Note: the PDK is modified. The flow below ran on IHP SG13G2 with a modified .lib file, in which the cells' delays, pin capacitances and power were randomly rescaled. The results are therefore not those of the original IHP SG13G2. The other PDK files (.lef, .gds, wire RC) are unchanged.

$ cat src/rtl/display_pkg.sv
// Shared constants for the display scan controller: two-state FSM encoding,
// common-anode seven-segment patterns and the 2-to-4 anode decoder.
package display_pkg;

  localparam logic [0:0] ST_BLANK = 1'b0;
  localparam logic [0:0] ST_SCAN  = 1'b1;

  // Active-low {g,f,e,d,c,b,a}; entry n is the pattern for hex digit n.
  localparam logic [15:0][6:0] SEG_PATTERNS = {
    7'h0E, 7'h06, 7'h21, 7'h46, 7'h03, 7'h08, 7'h10, 7'h00,
    7'h78, 7'h02, 7'h12, 7'h19, 7'h30, 7'h24, 7'h79, 7'h40
  };

  localparam logic [6:0] SEG_ALL_OFF = 7'h7F;

  function automatic logic [3:0] decode_2to4(input logic [1:0] sel);
    logic [3:0] onehot;
    onehot      = '0;
    onehot[sel] = 1'b1;
    return onehot;
  endfunction

endpackage

$ cat src/rtl/hex_seg7_decoder.sv
// Combinational hex nibble to active-low seven-segment pattern.
module hex_seg7_decoder
  import display_pkg::*;
(
  input  logic [3:0] nibble_i,
  output logic [6:0] seg_o
);

  assign seg_o = SEG_PATTERNS[nibble_i];

endmodule

$ cat src/rtl/display_scan_controller.sv
// Four-digit multiplexed seven-segment scan controller with frame-aligned loads.
// Optional: define DISPLAY_SCAN_LEADING_ZERO_BLANK_EN to blank leading zero digits.
module display_scan_controller
  import display_pkg::*;
#(
  parameter int unsigned PRESCALE_DIV = 100000
) (
  input  logic        clk,
  input  logic        reset,
  input  logic        enable,
  input  logic        loadValid,
  input  logic [15:0] loadData,
  output logic        loadReady,
  output logic [1:0]  digitSelect,
  output logic [3:0]  anodeOut,
  output logic [6:0]  segmentOut
);

  localparam int unsigned   PW            = $clog2(PRESCALE_DIV);
  localparam logic [PW-1:0] PRESCALE_LAST = PW'(PRESCALE_DIV - 1);

  logic [0:0]    state_q, state_d;
  logic [PW-1:0] presc_q, presc_d;
  logic [1:0]    dsel_q, dsel_d;
  logic [3:0]    anode_q, anode_d;
  logic [6:0]    seg_q, seg_d;
  logic [15:0]   disp_q, disp_d;
  logic [15:0]   shadow_q, shadow_d;
  logic          pending_q, pending_d;

  logic          tick, frame, lead_blank;
  logic [3:0]    nibble;
  logic [6:0]    seg_dec;

  assign nibble = disp_q[{dsel_q, 2'b00} +: 4];

  hex_seg7_decoder u_seg_dec (
    .nibble_i (nibble),
    .seg_o    (seg_dec)
  );

`ifdef DISPLAY_SCAN_LEADING_ZERO_BLANK_EN
  always_comb begin
    case (dsel_q)
      2'd1:    lead_blank = (disp_q[15:4]  == '0);
      2'd2:    lead_blank = (disp_q[15:8]  == '0);
      2'd3:    lead_blank = (disp_q[15:12] == '0);
      default: lead_blank = 1'b0;
    endcase
  end
`else
  assign lead_blank = 1'b0;
`endif

  always_comb begin
    case (state_q)
      ST_BLANK: state_d = enable ? ST_SCAN : ST_BLANK;
      default:  state_d = enable ? ST_SCAN : ST_BLANK;
    endcase

    presc_d   = presc_q;
    dsel_d    = dsel_q;
    anode_d   = anode_q;
    seg_d     = seg_q;
    disp_d    = disp_q;
    shadow_d  = shadow_q;
    pending_d = pending_q;
    tick      = 1'b0;
    frame     = 1'b0;

    // Outputs follow the next state so an enable edge shows on the very next cycle.
    if (state_d == ST_SCAN) begin
      tick    = (presc_q == PRESCALE_LAST);
      frame   = tick && (dsel_q == 2'd3);
      presc_d = tick ? '0 : presc_q + 1'b1;
      dsel_d  = tick ? dsel_q + 2'd1 : dsel_q;
      anode_d = lead_blank ? '0 : decode_2to4(dsel_q);
      seg_d   = seg_dec;
      if (frame && pending_q) begin
        disp_d    = shadow_q;
        pending_d = 1'b0;
      end
    end else begin
      presc_d = '0;
      dsel_d  = '0;
      anode_d = '0;
      seg_d   = SEG_ALL_OFF;
      if (pending_q) begin
        disp_d    = shadow_q;
        pending_d = 1'b0;
      end
    end

    // Only accepted when nothing is pending, so it can never collide with a copy.
    if (loadValid && !pending_q) begin
      shadow_d  = loadData;
      pending_d = 1'b1;
    end
  end

  always_ff @(posedge clk) begin
    if (reset) begin
      state_q   <= ST_BLANK;
      presc_q   <= '0;
      dsel_q    <= '0;
      anode_q   <= '0;
      seg_q     <= SEG_ALL_OFF;
      disp_q    <= '0;
      shadow_q  <= '0;
      pending_q <= 1'b0;
    end else begin
      state_q   <= state_d;
      presc_q   <= presc_d;
      dsel_q    <= dsel_d;
      anode_q   <= anode_d;
      seg_q     <= seg_d;
      disp_q    <= disp_d;
      shadow_q  <= shadow_d;
      pending_q <= pending_d;
    end
  end

  assign loadReady   = !pending_q;
  assign digitSelect = dsel_q;
  assign anodeOut    = anode_q;
  assign segmentOut  = seg_q;

endmodule

$ cat config.mk
export PLATFORM = ihp-sg13g2
export DESIGN_NAME = display_scan_controller
export DESIGN_NICKNAME = d
export VERILOG_FILES = /design/src/rtl/display_pkg.sv /design/src/rtl/hex_seg7_decoder.sv /design/src/rtl/display_scan_controller.sv
export SDC_FILE = /design/constraint.sdc
export NUM_CORES = 1
export LEC_CHECK = 0
export BUFFER_PORTS_ARGS = -buffer_cell sg13g2_buf_2
export CORE_MARGIN = 20
export CORE_UTILIZATION = 25
export CTS_CLUSTER_DIAMETER = 200
export CTS_CLUSTER_SIZE = 6
export DETAILED_ROUTE_END_ITERATION = 10
export GPL_TIMING_DRIVEN = 0
export HOLD_SLACK_MARGIN = 0.03
export LIB_FILES = /design/modified/sg13g2_stdcell_typ_1p20V_25C.lib
export PLACE_DENSITY_LB_ADDON = 0.12
export SYNTH_ARGS = -nofsm -noshare
export SYNTH_HDL_FRONTEND = slang
export SYNTH_SLANG_ARGS = --single-unit
$ cat constraint.sdc
create_clock -name clk -period 1.1 [get_ports clk]
set_input_delay 0 -clock clk [delete_from_list [all_inputs] [get_ports clk]]
set_output_delay 0 -clock clk [all_outputs]
set_load 0.1 [all_outputs]
$ cat ihp-sg13g2_excerpts/config.mk
# Some lines of ihp-sg13g2/config.mk
# A value set with ?= is a default, which the design's own settings replace.
export DONT_USE_CELLS += \
sg13g2_lgcp_1 \
sg13g2_sighold \
sg13g2_slgcp_1 \
sg13g2_dfrbp_2
export IO_PLACER_V ?= Metal2
export IO_PLACER_H ?= Metal3
export MIN_ROUTING_LAYER    ?= Metal2
export MAX_ROUTING_LAYER    ?= Metal5
$ cat ihp-sg13g2_excerpts/tech.lef
# Some lines of ihp-sg13g2/lef/sg13g2_tech.lef
LAYER Metal1
  TYPE ROUTING ;
  DIRECTION HORIZONTAL ;
  PITCH 0.42 ;
  WIDTH 0.16 ;
END Metal1
LAYER Metal2
  TYPE ROUTING ;
  DIRECTION VERTICAL ;
  PITCH 0.48 ;
  WIDTH 0.20 ;
END Metal2
LAYER Metal3
  TYPE ROUTING ;
  DIRECTION HORIZONTAL ;
  PITCH 0.42 ;
  WIDTH 0.20 ;
END Metal3
LAYER Metal4
  TYPE ROUTING ;
  DIRECTION VERTICAL ;
  PITCH 0.48 ;
  WIDTH 0.20 ;
END Metal4
LAYER Metal5
  TYPE ROUTING ;
  DIRECTION HORIZONTAL ;
  PITCH 0.42 ;
  WIDTH 0.20 ;
END Metal5
# Some lines of ihp-sg13g2/lef/sg13g2_stdcell.lef
SITE CoreSite
  CLASS CORE ;
  SIZE 0.48 BY 3.78 ;
END CoreSite
$ cat ihp-sg13g2_excerpts/setRC.tcl
# Some lines of ihp-sg13g2/setRC.tcl
# Resistance in kohm and capacitance in pF, per um of wire. Final timing uses extracted values instead.
set_layer_rc -layer Metal2 -resistance 2.53519E-03 -capacitance 1.69121E-04
set_layer_rc -layer Metal3 -resistance 1.54329E-03 -capacitance 1.82832E-04
set_layer_rc -layer Metal4 -resistance 6.31424E-04 -capacitance 1.66454E-04
set_layer_rc -layer Metal5 -resistance 6.84051E-04 -capacitance 8.57431E-05
set_wire_rc -signal -resistance 2.07259E-03 -capacitance 1.73072E-04
set_wire_rc -clock -resistance 2.48603E-03 -capacitance 1.44812E-04
$ cat ihp-sg13g2_excerpts/modified/cells.lib
/* Modified .lib (not the original IHP SG13G2 values) */
/* Excerpt of the modified library that the flow read. It holds, for a selection of cell families,
   the type with the most instances after synthesis of the first run. Some cells of the worst setup
   path after layout of the first run are included. Some of that path's arcs have their delay table,
   with only the index points near the path's slews and loads. Where several tables fit an arc's
   edges, the slowest sets its delay; tables that set no delay on this path are left out. The other
   tables are samples, cut to their first index points. Other cells, attributes and tables are
   omitted. */
/* /design/modified/sg13g2_stdcell_typ_1p20V_25C.lib (modified) */
library (sg13g2_stdcell_typ_1p20V_25C) {
  delay_model : table_lookup;
  capacitive_load_unit (1,pf);
  leakage_power_unit : "1pW";
  time_unit : "1ns";
  voltage_unit : "1V";
  nom_voltage : 1.2;
  power_lut_template (POWER_7x7ds1) {
    variable_1 : input_transition_time;
    variable_2 : total_output_net_capacitance;
  }
  lu_table_template (TIMING_DELAY_7x7ds1) {
    variable_1 : input_net_transition;
    variable_2 : total_output_net_capacitance;
  }
  power_lut_template (passive_POWER_7x1ds1) {
    variable_1 : input_transition_time;
  }
  cell (sg13g2_a21oi_1) {
    area : 9.072;
    cell_leakage_power : 184.308;
    pin (Y) {
      direction : "output";
      function : "!((A1*A2)+B1)";
    }
    pin (A1) {
      direction : "input";
      capacitance : 0.00253169;
    }
    pin (A2) {
      direction : "input";
      capacitance : 0.00256157;
    }
    pin (B1) {
      direction : "input";
      capacitance : 0.00241776;
    }
  }
  cell (sg13g2_a22oi_1) {
    area : 10.8486;
    pin (Y) {
      direction : "output";
      function : "!((A1*A2)+(B1*B2))";
      timing () {
        related_pin : "B1";
        timing_sense : negative_unate;
        timing_type : combinational;
        when : "(A1 * !A2)";
        cell_fall (TIMING_DELAY_7x7ds1) {
          index_1 ("0.0186, 0.0966");
          index_2 ("0.001, 0.0234");
          values ( \
            "0.0381108, 0.128547", \
            "0.0631217, 0.164682" \
          );
        }
      }
    }
    pin (A1) {
      direction : "input";
      capacitance : 0.00260703;
    }
    pin (A2) {
      direction : "input";
      capacitance : 0.00260038;
    }
    pin (B1) {
      direction : "input";
      capacitance : 0.00255181;
    }
    pin (B2) {
      direction : "input";
      capacitance : 0.00253293;
    }
  }
  cell (sg13g2_and2_1) {
    area : 9.072;
    cell_leakage_power : 279.348;
    pin (X) {
      direction : "output";
      function : "(A*B)";
    }
    pin (A) {
      direction : "input";
      capacitance : 0.00274596;
    }
    pin (B) {
      direction : "input";
      capacitance : 0.00273901;
    }
  }
  cell (sg13g2_and4_2) {
    area : 16.3296;
    pin (X) {
      direction : "output";
      function : "(A*B*C*D)";
      timing () {
        related_pin : "D";
        timing_sense : positive_unate;
        timing_type : combinational;
        cell_rise (TIMING_DELAY_7x7ds1) {
          index_1 ("0.0186, 0.0966");
          index_2 ("0.001, 0.0468, 0.078");
          values ( \
            "0.100794, 0.160165, 0.188665", \
            "0.11796, 0.177554, 0.206243" \
          );
        }
      }
    }
    pin (A) {
      direction : "input";
      capacitance : 0.00256356;
    }
    pin (B) {
      direction : "input";
      capacitance : 0.00269199;
    }
    pin (C) {
      direction : "input";
      capacitance : 0.00268962;
    }
    pin (D) {
      direction : "input";
      capacitance : 0.00269687;
    }
  }
  cell (sg13g2_buf_1) {
    area : 7.2576;
    cell_leakage_power : 144.515;
    pin (X) {
      direction : "output";
      function : "A";
    }
    pin (A) {
      direction : "input";
      capacitance : 0.00187861;
    }
  }
  cell (sg13g2_buf_16) {
    area : 45.36;
    pin (X) {
      direction : "output";
      function : "A";
      timing () {
        related_pin : "A";
        timing_sense : positive_unate;
        timing_type : combinational;
        cell_fall (TIMING_DELAY_7x7ds1) {
          index_1 ("0.0186, 0.0966");
          index_2 ("0.001, 0.3744");
          values ( \
            "0.0675415, 0.138629", \
            "0.107168, 0.17964" \
          );
        }
      }
    }
    pin (A) {
      direction : "input";
      capacitance : 0.0141514;
    }
  }
  cell (sg13g2_dfrbpq_1) {
    area : 48.9888;
    cell_leakage_power : 959.77;
    pin (Q) {
      direction : "output";
      function : "IQ";
    }
    pin (CLK) {
      direction : "input";
      capacitance : 0.00240962;
      internal_power () {
        rise_power (passive_POWER_7x1ds1) {
          index_1 ("0.0186, 0.0966, 0.174");
          values ( \
            "0.0146922, 0.0141785, 0.0142136" \
          );
        }
      }
    }
    pin (D) {
      direction : "input";
      capacitance : 0.00123507;
    }
    pin (RESET_B) {
      direction : "input";
      capacitance : 0.00442539;
    }
    ff (IQ,IQN) {
      clear : "RESET_B'";
      clocked_on : "CLK";
      next_state : "D";
    }
  }
  cell (sg13g2_dfrbpq_2) {
    area : 50.8032;
    pin (Q) {
      direction : "output";
      function : "IQ";
      timing () {
        related_pin : "CLK";
        timing_sense : non_unate;
        timing_type : rising_edge;
        cell_rise (TIMING_DELAY_7x7ds1) {
          index_1 ("0.0186, 0.0966");
          index_2 ("0.001, 0.0468");
          values ( \
            "0.155755, 0.222498", \
            "0.190676, 0.25741" \
          );
        }
      }
    }
    pin (CLK) {
      direction : "input";
      capacitance : 0.00241778;
    }
    pin (D) {
      direction : "input";
      capacitance : 0.00123825;
    }
    pin (RESET_B) {
      direction : "input";
      capacitance : 0.00446373;
    }
    ff (IQ,IQN) {
      clear : "RESET_B'";
      clocked_on : "CLK";
      next_state : "D";
    }
  }
  cell (sg13g2_inv_1) {
    area : 5.4432;
    cell_leakage_power : 98.285;
    pin (Y) {
      direction : "output";
      function : "!(A)";
      timing () {
        related_pin : "A";
        timing_sense : negative_unate;
        timing_type : combinational;
        cell_rise (TIMING_DELAY_7x7ds1) {
          index_1 ("0.0186, 0.0966");
          index_2 ("0.001, 0.0234, 0.039");
          values ( \
            "0.0205647, 0.0848969, 0.128137", \
            "0.0398334, 0.127379, 0.172342" \
          );
        }
      }
    }
    pin (A) {
      direction : "input";
      capacitance : 0.00306817;
    }
  }
  cell (sg13g2_mux2_1) {
    area : 18.144;
    cell_leakage_power : 374.435;
    pin (X) {
      direction : "output";
      function : "(!S*A0)+(S*A1)";
      timing () {
        related_pin : "S";
        timing_sense : negative_unate;
        timing_type : combinational;
        when : "(A0 * !A1)";
        cell_rise (TIMING_DELAY_7x7ds1) {
          index_1 ("0.0186, 0.0966, 0.174");
          index_2 ("0.001, 0.0234, 0.039");
          values ( \
            "0.0970721, 0.155235, 0.191929", \
            "0.125045, 0.183296, 0.220001", \
            "0.142441, 0.20067, 0.237309" \
          );
        }
      }
    }
    pin (A0) {
      direction : "input";
      capacitance : 0.00289177;
    }
    pin (A1) {
      direction : "input";
      capacitance : 0.00299999;
    }
    pin (S) {
      direction : "input";
      capacitance : 0.00525232;
    }
  }
  cell (sg13g2_nand2_1) {
    area : 7.2576;
    cell_leakage_power : 151.117;
    pin (Y) {
      direction : "output";
      function : "!(A*B)";
      internal_power () {
        related_pin : "B";
        rise_power (POWER_7x7ds1) {
          index_1 ("0.0186, 0.0966, 0.174");
          index_2 ("0.001, 0.0234, 0.039");
          values ( \
            "0.00266623, 0.00286789, 0.00283415", \
            "0.00245771, 0.00268182, 0.00268893", \
            "0.00261673, 0.00259753, 0.00264826" \
          );
        }
      }
    }
    pin (A) {
      direction : "input";
      capacitance : 0.00331882;
    }
    pin (B) {
      direction : "input";
      capacitance : 0.00342484;
    }
  }
  cell (sg13g2_nand4_1) {
    area : 10.8864;
    pin (Y) {
      direction : "output";
      function : "!(A*B*C*D)";
      timing () {
        related_pin : "A";
        timing_sense : negative_unate;
        timing_type : combinational;
        cell_fall (TIMING_DELAY_7x7ds1) {
          index_1 ("0.0186, 0.0966");
          index_2 ("0.001, 0.0234, 0.039");
          values ( \
            "0.051428, 0.212589, 0.322844", \
            "0.0749554, 0.242551, 0.353218" \
          );
        }
      }
    }
    pin (A) {
      direction : "input";
      capacitance : 0.00330168;
    }
    pin (B) {
      direction : "input";
      capacitance : 0.00346189;
    }
    pin (C) {
      direction : "input";
      capacitance : 0.00348343;
    }
    pin (D) {
      direction : "input";
      capacitance : 0.00344924;
    }
  }
  cell (sg13g2_nor2_2) {
    area : 10.8864;
    pin (Y) {
      direction : "output";
      function : "!(A+B)";
      timing () {
        related_pin : "A";
        timing_sense : negative_unate;
        timing_type : combinational;
        cell_rise (TIMING_DELAY_7x7ds1) {
          index_1 ("0.0186, 0.0966");
          index_2 ("0.001, 0.0234");
          values ( \
            "0.029546, 0.0796523", \
            "0.0470461, 0.102674" \
          );
        }
      }
    }
    pin (A) {
      direction : "input";
      capacitance : 0.00528102;
    }
    pin (B) {
      direction : "input";
      capacitance : 0.00509993;
    }
  }
  cell (sg13g2_nor2b_1) {
    area : 9.072;
    cell_leakage_power : 254.003;
    pin (Y) {
      direction : "output";
      function : "!(A+!B_N)";
      internal_power () {
        related_pin : "B_N";
        rise_power (POWER_7x7ds1) {
          index_1 ("0.0186, 0.0966");
          index_2 ("0.001, 0.0234, 0.039");
          values ( \
            "0.00567559, 0.00589316, 0.00587763", \
            "0.00554599, 0.00582448, 0.00594634" \
          );
        }
      }
    }
    pin (A) {
      direction : "input";
      capacitance : 0.00266037;
    }
    pin (B_N) {
      direction : "input";
      capacitance : 0.002062;
    }
  }
  cell (sg13g2_o21ai_1) {
    area : 9.072;
    cell_leakage_power : 234.284;
    pin (Y) {
      direction : "output";
      function : "!((A1+A2)*B1)";
      timing () {
        related_pin : "A1";
        timing_sense : negative_unate;
        timing_type : combinational;
        cell_rise (TIMING_DELAY_7x7ds1) {
          index_1 ("0.0186, 0.0966");
          index_2 ("0.001, 0.0234, 0.039");
          values ( \
            "0.0441154, 0.147594, 0.218449", \
            "0.0629299, 0.168981, 0.240024" \
          );
        }
      }
    }
    pin (A1) {
      direction : "input";
      capacitance : 0.00414701;
    }
    pin (A2) {
      direction : "input";
      capacitance : 0.00410894;
    }
    pin (B1) {
      direction : "input";
      capacitance : 0.00394784;
    }
  }
  cell (sg13g2_tiehi) {
    area : 7.2576;
    cell_leakage_power : 79.5506;
    pin (L_HI) {
      direction : "output";
      function : "1";
    }
  }
  cell (sg13g2_xor2_1) {
    area : 14.5152;
    cell_leakage_power : 269.833;
    pin (X) {
      direction : "output";
      function : "(A^B)";
      timing () {
        related_pin : "A";
        timing_sense : non_unate;
        timing_type : combinational;
        cell_rise (TIMING_DELAY_7x7ds1) {
          index_1 ("0.0186, 0.0966, 0.174");
          index_2 ("0.001, 0.0234, 0.039");
          values ( \
            "0.0393466, 0.127747, 0.188292", \
            "0.0585175, 0.149924, 0.210666", \
            "0.0702495, 0.168592, 0.229843" \
          );
        }
      }
    }
    pin (A) {
      direction : "input";
      capacitance : 0.00649216;
    }
    pin (B) {
      direction : "input";
      capacitance : 0.00580324;
    }
  }
}
The following results are with the modified .lib, not the original.
# == Yosys cells after proc, flatten, opt, wreduce, memory -nomap -nowiden ==
# Memories as Yosys holds them, arrays and structs flattened. A register that Yosys moved wholly into a read port is not among the register bits.
# Index checks and enable logic that the tools add are counted.
# op_classes
n_addsub,2
n_lt_le_gt_ge,2
eq_ne,4
shift,1
n_mux,9
bitwise,1
reduce_logical,9
# ops
op,n
2-to-1 mux 16 bit,3
adder 17 x 1 -> 17 bit (second input constant),1
== test 17 bit (second input constant),1
variable part select 16 x 5 -> 4 bit,1
2-to-1 mux 1 bit,5
logical AND 1 bit,4
less-than comparator 2 x 3 -> 1 bit (second input constant),1
inequality test 3 x 1 -> 1 bit (second input constant),1
OR reduction 3 bit,1
adder 2 x 1 -> 2 bit (second input constant),1
demux 1 bit (select 2 bit),1
== test 2 bit (second input constant),1
greater-or-equal comparator 2 x 1 -> 1 bit (second input constant),1
inequality test 2 x 1 -> 1 bit (second input constant),1
AND reduction 2 bit,1
nonzero test 2 bit,1
OR reduction 2 bit,1
zero test 1 bit,1
inverter 1 bit,1
# totals
register_bits,56
mem_bits_ro,112
input_bits,20
wordCells,35
memories,1
# mem_list
name,words,word_bits,read_ports,rd_ports_with_merged_regs,write_ports,line,text
(no name shown),16,7,1,1,0,hex_seg7_decoder.sv:9,assign seg_o = SEG_PATTERNS[nibble_i];

# == Logic depth before layout (Yosys ltp) ==
# Gate-level depths: netlist of the first run.
# depth
ltp_word,6
ltp_mapped,7

# == Modules after synthesis ==
# Synthesis of the first run repeated with hierarchy kept, for this count alone.
# hier_totals
cells_unflattened,305
area_unflattened_um2,5646.2
# by_module_without_submodules
mod,n_inst,cells_per_inst,area_per_inst_um2,seq_area_each_um2
display_scan_controller,1,267,5239.9,3086.3
hex_seg7_decoder,1,38,406.3,0.0

# == Worst setup path after synthesis of the first run ==
# OpenSTA, ideal clock, no wires.
# synth_path
path_kind,flip-flop to flip-flop
start,register dsel_q[1] (netlist: digitSelect[1])
end,register disp_q[10]
setup_ps,108
t_arrival_ps,1154
required_ps,992
setup_slack_ps,-163
path_stages_with_launch,8
cell_sequence,dfrbpq_1 buf_2 inv_1 nor3_1 a22oi_1 buf_8 buf_16 mux2_1
# synth_between
elab_chain_cells,5
# synth_lines
element,line,text
"start, declared",display_scan_controller.sv:24,"logic [1:0] dsel_q, dsel_d;"
"start signal, assigned",display_scan_controller.sv:114,dsel_q <= dsel_d;
== test 2 bit,display_scan_controller.sv:74,frame = tick && (dsel_q == 2'd3);
logical AND 1 bit,display_scan_controller.sv:74,
logical AND 1 bit,display_scan_controller.sv:79,if (frame && pending_q) begin
inequality test 2 x 1 -> 1 bit (no source line),--,
AND reduction 2 bit (no source line),--,
"end signal, assigned",display_scan_controller.sv:117,disp_q <= disp_d;
"end, declared",display_scan_controller.sv:27,"logic [15:0] disp_q, disp_d;"
# Every way passes these cells.
# A chain may end at the register's enable or synchronous reset.

# == Worst setup path after layout of the first run ==
# layout_path
start,register presc_q[2]
end,register disp_q[10]
# layout_between
elab_chain_cells,5
# layout_lines
element,line,text
"start, declared",display_scan_controller.sv:23,"logic [PW-1:0] presc_q, presc_d;"
"start signal, assigned",display_scan_controller.sv:113,presc_q <= presc_d;
== test 17 bit,display_scan_controller.sv:73,tick = (presc_q == PRESCALE_LAST);
logical AND 1 bit,display_scan_controller.sv:74,
logical AND 1 bit,display_scan_controller.sv:79,
inequality test 2 x 1 -> 1 bit (no source line),--,
AND reduction 2 bit (no source line),--,
# Every way passes these cells.

# == Use of the excerpt's cells after synthesis of the first run ==
# synth_cell_usage
cell_type,n,area_um2
dfrbpq_1,63,3086.3
nand2_1,42,304.8
nor2b_1,38,344.7
a21oi_1,23,208.7
xor2_1,12,174.2
mux2_1,10,181.4
buf_1,10,72.6
inv_1,8,43.5
and2_1,7,63.5
o21ai_1,6,54.4
nand4_1,4,43.5
a22oi_1,2,21.7
buf_16,1,45.4
and4_2,1,16.3
nor2_2,1,10.9
tiehi,1,7.3
types not in the excerpt (12),70,849.1
total,299,5528.4

# == Worst setup path after layout of the first run, arc by arc ==
# Loads are pin plus wire capacitance. Wire resistance can move a delay away from a plain table lookup.
# layout_launch
path_kind,flip-flop to flip-flop
launch_clk_at_ns,0.2843
# layout_path_arcs
cell_type,arc,edge_in_out,input_wire_delay_ns,input_slew_ns,output_load_pF,cell_delay_ns,out_arrival_ns
dfrbpq_2,CLK -> Q,rise -> rise,0.0000,0.0273,0.0101,0.1729,0.4572
and4_2,D -> X,rise -> rise,0.0001,0.0325,0.0164,0.1237,0.5810
nand4_1,A -> Y,rise -> fall,0.0004,0.0395,0.0036,0.0766,0.6580
buf_2,A -> X,fall -> fall,0.0000,0.0739,0.0199,0.1201,0.7781
nor2_2,A -> Y,fall -> rise,0.0004,0.0464,0.0067,0.0490,0.8276
a22oi_1,B1 -> Y,rise -> fall,0.0000,0.0359,0.0094,0.0784,0.9060
buf_8,A -> X,fall -> fall,0.0001,0.0822,0.0250,0.1089,1.0150
buf_16,A -> X,fall -> fall,0.0006,0.0284,0.0271,0.0774,1.0930
buf_16,A -> X,fall -> fall,0.0005,0.0228,0.0644,0.0816,1.1752
mux2_1,S -> X,fall -> rise,0.0006,0.0292,0.0026,0.1049,1.2807
# layout_capture
t_arrival_ns,1.2807
required_ns,1.2782
setup_slack_ns,-0.0026

The following results are with the modified .lib, not the original.
==> impl_metrics.toml, run 1 <==
[status]
status = "finished, violations left"
violations = "fanout limit, setup timing"

[detailed_routing]
wirelength_metal2_um = 5180
drtAntennaViolNets = 0
routed_via_density = 4.89
drt_iter0_drc = 52
wl_metal3_um = 4950
metal4_length_um = 43
firstDrtPassIters = 4
vias = 2353
wl_per_cell_um = 21.2
drc = 0
wirelength_um = 10200

[timing]
hold_viol = 0
setup_viol = 1
finalCritPeriodShare_pct = 100
rsz0062_at_grt = "true"
relSlewSlack_pct = 90.5
fmax_mhz = 907
maxSlewViolCount = 0
setup_ws_ns = -0.00256
finClkSkew_ns = 0.00412
finalCriticalPeriod_ns = 1.10
drv_fanout = 1
hold_slack_ns = 0.0702
worst-slew-pin-transition_ns = 0.239

[worst_setup_path]
crit_type = "flop to flop"
critPathMaxStageDelay_ns = 0.17
path_buf_inv = 4
path_cells = "and4_2 -> nand4_1 -> buf_2 -> nor2_2 -> a22oi_1 -> buf_8 -> buf_16 -> buf_16 -> mux2_1"
reg2reg_depth = 9
cp_common_cell = "buf_16"
worstPathRequired_ns = 1.28
cp_num_cells = 9
arrival_ns = 1.28
cp-end-kind = "flop"
crit_slowest_cell = "dfrbpq_2"
crit_fanout = 8
critPathTopFamily = "buffers and inverters"
startpoint_type = "flop"

[clocking]
cts_tree = "done"
clockRootBuffer = "buf_8"
clkTransAtPathRegs_ns = 0.03
clk_latency_ns = 0.29
numCtsBuffers = 17
cts_buffer_depth = 2
cts_num_sinks = 63
htreeDepth = 4

[floorplan]
initial_core_util_pct = 25.9
row_count = 38
dieArea_mm2 = 0.0356
fp.dieH_um = 189
die_w_um = 189
n_tap_cell = 0
io-pin-count = 34
core-area_mm2 = 0.0213

[cells_and_area]
areaGrowthSynthToFinish_pct = 42.5
num_antenna_cells = 0
drive_above_1_share_pct = 19.1
finish.instance_area_mm2 = 0.00788
n_fill_cell = 1376
finalNetCount = 488

[synth]
synth_area_mm2 = 0.00553
synth.avg_cell_area_um2 = 18.5
yosysSeqAreaShare_pct = 55.8
synth_cells = 299
synth_cell_type_count = 28
ys_seq_elements = 63
yosys_warnings = 1

[placed_design]
hpwl_um = 7400
numPortBuffers = 32
place_ws_ns = -0.312
detailed_place.area_mm2 = 0.00637
place.gp.congestion = 0.484

[grt]
grt_max_degree = 17
antenna_found_initial = 0
track_usage_pct = 4.05
grt-ovfl-total = 0
grt_first_pass_wirelength_um = 16100
grt_pass1_vias = 2649

[power]
power_mw = 8.31
ir_drop_mv = 18.8
powerDensity_mw_per_mm2 = 1060
power.leakage_nw = 1240

[min_path]
hold_depth = 5
hp-class = "input port to flop"

[flow_run]
cap_violations = 0
## tightest hold or removal path: stages
cell     delay, ns
buf_1         0.11
nor2_1        0.06
o21ai_1       0.04
buf_2         0.10
nor2_1        0.03
## cell families after synthesis
kind of cell,after synthesis,share of synthesized area (%)
simple gates,141,21.3
flops,63,55.8
compound gates,32,5.41
buf+inv,23,4.10
mux,20,8.20
xor+xnor,19,4.99
other cells,1,0.131
## area by class of cell
| type | instances | area, um2 | area share, % |
|---|---|---|---|
| sequential | 63 | 3110 | 39.5 |
| buffer | 15 | 189 | 2.40 |
| tie | 63 | 457 | 5.81 |
| inverter | 8 | 45.4 | 0.576 |
| clock buffer | 32 | 860 | 10.9 |
| multi-input combinational | 212 | 2230 | 28.3 |
| timing repair buffer | 88 | 989 | 12.6 |
## power by group
part / switching, mW / total, mW / internal, mW
combinational: 0.192 / 0.395 / 0.203
clock: 0.792 / 3.70 / 2.91
sequential: 0.0175 / 4.22 / 4.20
## state kept, by name, indices dropped and copies added (netlist names)
register,cells
anodeOut,4
digitSelect,2
disp_q,16
pending_q,1
presc_q,17
segmentOut,7
shadow_q,16
## metal layers
| metal | global-route usage, % | part of all wire [%] |
|---|---|---|
| Metal4 | 0 | 0.42 |
| Metal5 | 0 | 0 |
| Metal2 | 9.34 | 51 |
| Metal3 | 7.09 | 49 |
## final timing paths
path           startpoint      endpoint  slack, ns
max            presc_q[2]    disp_q[10]     -0.003
min                 reset    presc_q[7]       0.07
max reg2reg    presc_q[2]    disp_q[10]     -0.003
min reg2reg  shadow_q[13]  shadow_q[13]       0.27
## synth_stat cells (all sizes together)
cell type   n  area, um2
nor2b      38        345
tiehi       1       7.26
and2        7       63.5
xnor2       7        102
dfrbpq     63       3090
and4        3       45.4
mux4        4        152
buf        15        183
and3        1       12.7
inv         8       43.5
nand2      42        305
o21ai       6       54.4
a221oi      1       14.5
a22oi       2       21.7
a21oi      23        209
xor2       12        174
mux2       16        301
nor2       31        229
nor3        6       54.4
nand4       4       43.5
nand2b      3       27.2
nand3       6       54.4
## timing repair
item                                   4_1_cts  5_1_grt
setup endpoints to repair                   18       41
hold buffers                                25        0
resized for setup                           10       18
pin swaps                                    5        4
setup buffers                               10        8
endpoints found under the hold margin       22        0
## stage by stage
stage	TNS, ns	util, %	std cells
2_1_floorplan	0	-	361
3_3_place_gp	-1.05	29.4	393
3_5_place_dp	-4.07	29.9	406
4_1_cts	0	36.5	473
5_1_grt	-0.265	37.0	481
6_report	-0.00256	37.0	481
## placed cells by master (no fill, tap or decap), types with 4 or more instances in the layout
| cell type | n |
|---|---|
| dfrbpq_1 | 50 |
| nand4_1 | 4 |
| mux4_1 | 4 |
| o21ai_1 | 6 |
| dlygate4sd3_1 | 25 |
| nor2_1 | 28 |
| mux2_2 | 6 |
| buf_1 | 45 |
| inv_1 | 7 |
| and2_1 | 7 |
| nand2_1 | 42 |
| nor3_1 | 6 |
| xor2_1 | 12 |
| mux2_1 | 10 |
| xnor2_1 | 7 |
| nor2b_1 | 35 |
| tiehi | 63 |
| nand3_1 | 6 |
| a21oi_1 | 23 |
| buf_2 | 41 |
| buf_16 | 18 |
| dfrbpq_2 | 13 |
Note: power is estimated with default switching activity, not from simulation.
==> inputs of run 2 (changes only) <==
--- a/config.mk
+++ b/config.mk
@@ -5,9 +5,11 @@
 export SDC_FILE = /design/constraint.sdc
 export NUM_CORES = 1
 export LEC_CHECK = 0
-export BUFFER_PORTS_ARGS = -buffer_cell sg13g2_buf_2
+export ABC_CLOCK_PERIOD_IN_PS = 1100
+export BUFFER_PORTS_ARGS = -buffer_cell sg13g2_buf_1
 export CORE_MARGIN = 20
 export CORE_UTILIZATION = 25
+export CTS_BUF_LIST = sg13g2_buf_2 sg13g2_buf_4 sg13g2_buf_8
 export CTS_CLUSTER_DIAMETER = 200
 export CTS_CLUSTER_SIZE = 6
 export DETAILED_ROUTE_END_ITERATION = 10
The following results are with the modified .lib, not the original.
==> run 2 against run 1 <==
Net effect: first-iteration DRC count is 19% lower; clock skew is 0.0011 ns lower; largest power group unchanged; flip-flop and latch count stayed put; the flow finishes with violations (fanout limit); cell area fell by 6.1%; sequential share of layout area up 2.5 points.
==> impl_metrics.toml, run 2 (synthesized netlist as in run 1, its figures left out) <==
[power]
power.leakage_nw = 1250
powerDensity_mw_per_mm2 = 937
power_mw = 6.94
ir_drop_mv = 11.4

[floorplan]
dieArea_mm2 = 0.0356
row_count = 38
core-area_mm2 = 0.0213
fp.dieH_um = 189
die_w_um = 189
io-pin-count = 34
n_tap_cell = 0
initial_core_util_pct = 25.9

[timing]
worst-slew-pin-transition_ns = 0.457
setup_viol = 0
finalCritPeriodShare_pct = 99.9
drv_fanout = 1
finClkSkew_ns = 0.00305
hold_viol = 0
hold_slack_ns = 0.0535
finalCriticalPeriod_ns = 1.10
maxSlewViolCount = 0
rsz0062_at_grt = "true"
fmax_mhz = 910
relSlewSlack_pct = 81.8

[cells_and_area]
drive_above_1_share_pct = 15.3
final_common_cell = "buf_1"
num_antenna_cells = 0
finalNetCount = 483
areaGrowthSynthToFinish_pct = 33.8
final_cells = 476
largest_reg_flops = 17
top_regs = "presc_q x17, disp_q x16, shadow_q x16"
regMostFlops = "presc_q"
final_cell_mix = "buf_1 (64), tiehi (63), dfrbpq_1 (50), nand2_1 (42), nor2b_1 (36)"

[detailed_routing]
drc = 0
drt_iter0_drc = 42
metal4_length_um = 17
wl_per_cell_um = 21.5
vias = 2378
drtAntennaViolNets = 0
wirelength_um = 10200
wl_metal3_um = 5030
firstDrtPassIters = 4
routed_via_density = 5.00
wirelength_metal2_um = 5190

[clocking]
clkTransAtPathRegs_ns = 0.03
clk_latency_ns = 0.23
cts_tree = "done"
cts_num_sinks = 63
numCtsBuffers = 17
cts_buffer_depth = 2
htreeDepth = 4
clockRootBuffer = "buf_8"

[worst_setup_path]
crit_type = "flop to flop"
reg2reg_depth = 9
cp-end-kind = "flop"
startpoint_type = "flop"
arrival_ns = 1.22
crit_fanout = 8
worstPathRequired_ns = 1.22

[grt]
grt_pass1_vias = 2597
grt_first_pass_wirelength_um = 16100
grt-ovfl-total = 0
track_usage_pct = 4.07
antenna_found_initial = 0
grt_max_degree = 17

[min_path]
hp-class = "input port to flop"
hold_depth = 3

[status]
status = "finished, violations left"
violations = "fanout limit"

[placed_design]
place.gp.congestion = 0.484
hpwl_um = 7400
placed_cells = 406
numPortBuffers = 32

[flow_run]
cap_violations = 0
## run 2: changes by cell type in the layout (fill, tap and decap cells not counted)
cell	before	now
buf_1	45	64
buf_16	18	2
buf_2	41	24
buf_4	3	2
buf_8	3	20
dlygate4sd3_1	25	18
nor2_1	28	29
nor2_2	3	2
nor2b_1	35	36
nor2b_2	3	2
## run 2: final cells by class
class	count	area (um2)
repair buffers	83	847
multi-input cells	212	2220
fillers	1411	13900
plain buffers	15	183
tie cells	63	457
clock buffers	32	537
inverters	8	45.4
flip-flops and latches	63	3110
## run 2: routing by layer
metal	global-route usage [%]	share of wire, %
Metal3	7.12	49
Metal5	0	0
Metal4	0	0.17
Metal2	9.39	51
## run 2: what timing repair did
item,CTS,global route
gates cloned,0,0
pin swaps,5,5
resized for setup,14,14
setup buffers,11,9
hold endpoints to repair,18,0
hold buffers,18,0
endpoints found under the setup margin,27,35
## run 2: final timing paths
kind / startpoint / end / slack (ns)
setup / recovery: presc_q[2] / disp_q[11] / 0.002
hold / removal: reset / segmentOut[3] / 0.05
setup reg to reg: presc_q[2] / disp_q[11] / 0.002
hold reg to reg: shadow_q[12] / shadow_q[12] / 0.27
## run 2: metrics by stage
stage               setup WS (ns)  area (um2)  setup TNS (ns)  utilization (%)
floorplan                 0.00532        5980               0                -
global route              -0.0654        7400          -0.645             34.7
CTS                       0.00452        7290               0             34.2
detailed placement         -0.305        6310           -4.08             29.6
finish                    0.00155        7400               0             34.7
global placement          -0.0619        6220           -1.11             29.2
## run 2: where the power goes
part	internal, mW	switching [mW]
combinational	0.170	0.192
sequential	4.20	0.0168
clock	1.72	0.636
## run 2: worst max-delay path, cell delays in order, from the launching register on
cell	delay, ns
dfrbpq_2	0.17
and4_2	0.12
nand4_1	0.10
buf_2	0.12
nor2_2	0.04
a22oi_1	0.07
buf_8	0.11
buf_16	0.08
buf_16	0.08
mux2_1	0.10
==> inputs of run 3 (changes only) <==
--- a/config.mk
+++ b/config.mk
@@ -19,4 +19,5 @@
 export PLACE_DENSITY_LB_ADDON = 0.12
 export SYNTH_ARGS = -nofsm -noshare
 export SYNTH_HDL_FRONTEND = slang
+export SYNTH_HIERARCHICAL = 1
 export SYNTH_SLANG_ARGS = --single-unit
The following results are with the modified .lib, not the original.
==> run 3 against run 2 <==
Net effect: the flow still finishes with violations (fanout limit); combinational power about the same; clock power about the same; core utilization down 0.68 points; first-iteration DRC count up 69%; clock skew up 0.0044 ns; global-route usage down 0.079 points; clock-buffer cell count down 1; die area up 1.7%; flip-flop and latch count unchanged; critical path depth down 2; hold slack worse by 0.0087 ns; setup slack better by 0.042 ns; critical path type unchanged; critical endpoint is now segmentOut[3].
==> impl_metrics.toml, run 3 <==
[status]
status = "finished, violations left"
violations = "fanout limit"

[synth]
synth_cell_type_count = 30
synth_top_cell_by_area = "dfrbpq_1"
synth_area_mm2 = 0.00565
ys_seq_elements = 63
synth_cells = 305
synth.most_common_cell = "dfrbpq_1"
yosysSeqAreaShare_pct = 54.7
synthTopCellsByCount = "dfrbpq_1 (63), nand2_1 (46), nor2b_1 (34), nor2_1 (25)"
synthFlopType = "dfrbpq_1"
synth_top_area_share_pct = 54.7
yosys_warnings = 4
synth.avg_cell_area_um2 = 18.5
synth_area_leaders = "dfrbpq_1 (55%), nand2_1 (5.9%), mux2_1 (5.8%)"

[detailed_routing]
wl_per_cell_um = 21.2
drc = 0
drt_iter0_drc = 71
routed_via_density = 4.88
firstDrtPassIters = 4
drtAntennaViolNets = 0
vias = 2332
wirelength_um = 10200

[worst_setup_path]
arrival_ns = 1.18
path_buf_inv = 2
path_cells = "buf_16 -> mux4_1 -> buf_16 -> nor2b_2 -> a22oi_1 -> nand3_1 -> or2_1"
startpoint_type = "flop"
crit_slowest_cell = "mux4_1"
critPathMaxStageDelay_ns = 0.23
critPathTopFamily = "simple AND/OR/NAND/NOR gates"
cp-end-kind = "flop"
crit_fanout = 7
crit_type = "flop to flop"
cp_common_cell = "buf_16"
worstPathRequired_ns = 1.22

[cells_and_area]
regMostFlops = "presc_q"
largest_reg_flops = 17
final_cells = 478
n_fill_cell = 1472
areaGrowthSynthToFinish_pct = 33.1
drive_above_1_share_pct = 14.4
final_cell_mix = "buf_1 (66), tiehi (63), dfrbpq_1 (55), nand2_1 (45), nor2b_1 (33)"
num_antenna_cells = 0
postLayoutCoreUtil_pct = 34.0
top_regs = "presc_q x17, disp_q x16, shadow_q x16"
final_common_cell = "buf_1"
finalNetCount = 486

[placed_design]
place.gp.congestion = 0.505
numPortBuffers = 32
hpwl_um = 7320
placed_cells = 412
place_ws_ns = -0.436

[power]
powerDensity_mw_per_mm2 = 919
ir_drop_mv = 7.72
power.leakage_nw = 1310

[timing]
finClkSkew_ns = 0.00744
hold_viol = 0
worst-slew-pin-transition_ns = 0.468
fmax_mhz = 946
rsz0062_at_grt = "true"
hold_slack_ns = 0.0448
finalCritPeriodShare_pct = 96.1
setup_ws_ns = 0.0434
maxSlewViolCount = 0
relSlewSlack_pct = 81.3
finalCriticalPeriod_ns = 1.06
setup_viol = 0
drv_fanout = 1

[floorplan]
initial_core_util_pct = 25.6
dieArea_mm2 = 0.0362
core-area_mm2 = 0.0221
n_tap_cell = 0
die_w_um = 190
row_count = 39
io-pin-count = 34
fp.dieH_um = 190

[clocking]
clockRootBuffer = "buf_8"
numCtsBuffers = 17
clkTransAtPathRegs_ns = 0.03
cts_buffer_depth = 2
cts_tree = "done"
clk_latency_ns = 0.23
cts_num_sinks = 63
htreeDepth = 4

[flow_run]
cap_violations = 0

[grt]
track_usage_pct = 3.99
grt_pass1_vias = 2501
grt-ovfl-total = 0
grt_first_pass_wirelength_um = 15800
grt_max_degree = 17
antenna_found_initial = 0

[min_path]
hp-class = "input port to flop"
-- run 3: kinds of logic after synthesis --
family | Yosys count | share of synthesized area (%)
AND/OR/NAND/NOR | 147 | 22.3
flip-flops | 63 | 54.7
AO/OA/AOI/OAI | 29 | 4.82
buffers and inverters | 26 | 5.24
multiplexers | 22 | 8.48
XOR/XNOR | 17 | 4.37
other | 1 | 0.129
-- run 3: layer usage --
metal,routed length [um],track usage [%],part of all wire [%]
Metal2,5360,9.40,53
Metal3,4770,6.83,47
Metal4,26,0,0.26
Metal5,0,0,0
-- run 3: worst min-delay path: stages --
cell and delay (ns):
buf_1 0.08, inv_1 0.05, nor2_1 0.04, nand2b_2 0.05, nor2_1 0.03
-- run 3: power by group --
group,switching [mW],internal (mW)
sequential,0.0177,4.20
clock,0.629,1.70
combinational,0.188,0.173
-- run 3: path summary, 6_finish.rpt --
check / slack [ns] / to / from / depth (start not counted)
max reg2reg: 0.04 / segmentOut[3] / digitSelect[0] / 7
min reg2reg: 0.27 / shadow_q[4] / shadow_q[4] / 2
max: 0.04 / segmentOut[3] / digitSelect[0] / 7
min: 0.04 / presc_q[13] / enable / 5
-- run 3: repair_timing --
| action | in CTS | in global routing |
|---|---|---|
| pin swaps | 4 | 6 |
| hold endpoints to repair | 17 | 0 |
| setup buffers | 8 | 13 |
| setup endpoints to repair | 23 | 37 |
| gates resized for setup | 23 | 11 |
| hold buffers | 17 | 0 |
-- run 3: layout make-up --
| class | instances | area [um2] | share of cell area [%] |
|---|---|---|---|
| flip-flops and latches | 63 | 3100 | 41.3 |
| multi-input cells | 215 | 2290 | 30.5 |
| repair buffers | 83 | 885 | 11.8 |
| clock buffers | 31 | 528 | 7.02 |
| tie cells | 63 | 457 | 6.08 |
| plain buffers | 15 | 205 | 2.73 |
| inverters | 8 | 49.0 | 0.652 |
-- run 3: per-stage QoR --
stage	total power, mW	TNS, ns	instance area [um2]
2_1_floorplan	4.47	-0.103	6120
3_3_place_gp	4.54	-0.0336	6350
3_5_place_dp	4.55	-5.00	6440
4_1_cts	6.98	-0.0376	7430
5_1_grt	7.11	-0.0137	7520
6_report	6.91	0	7520
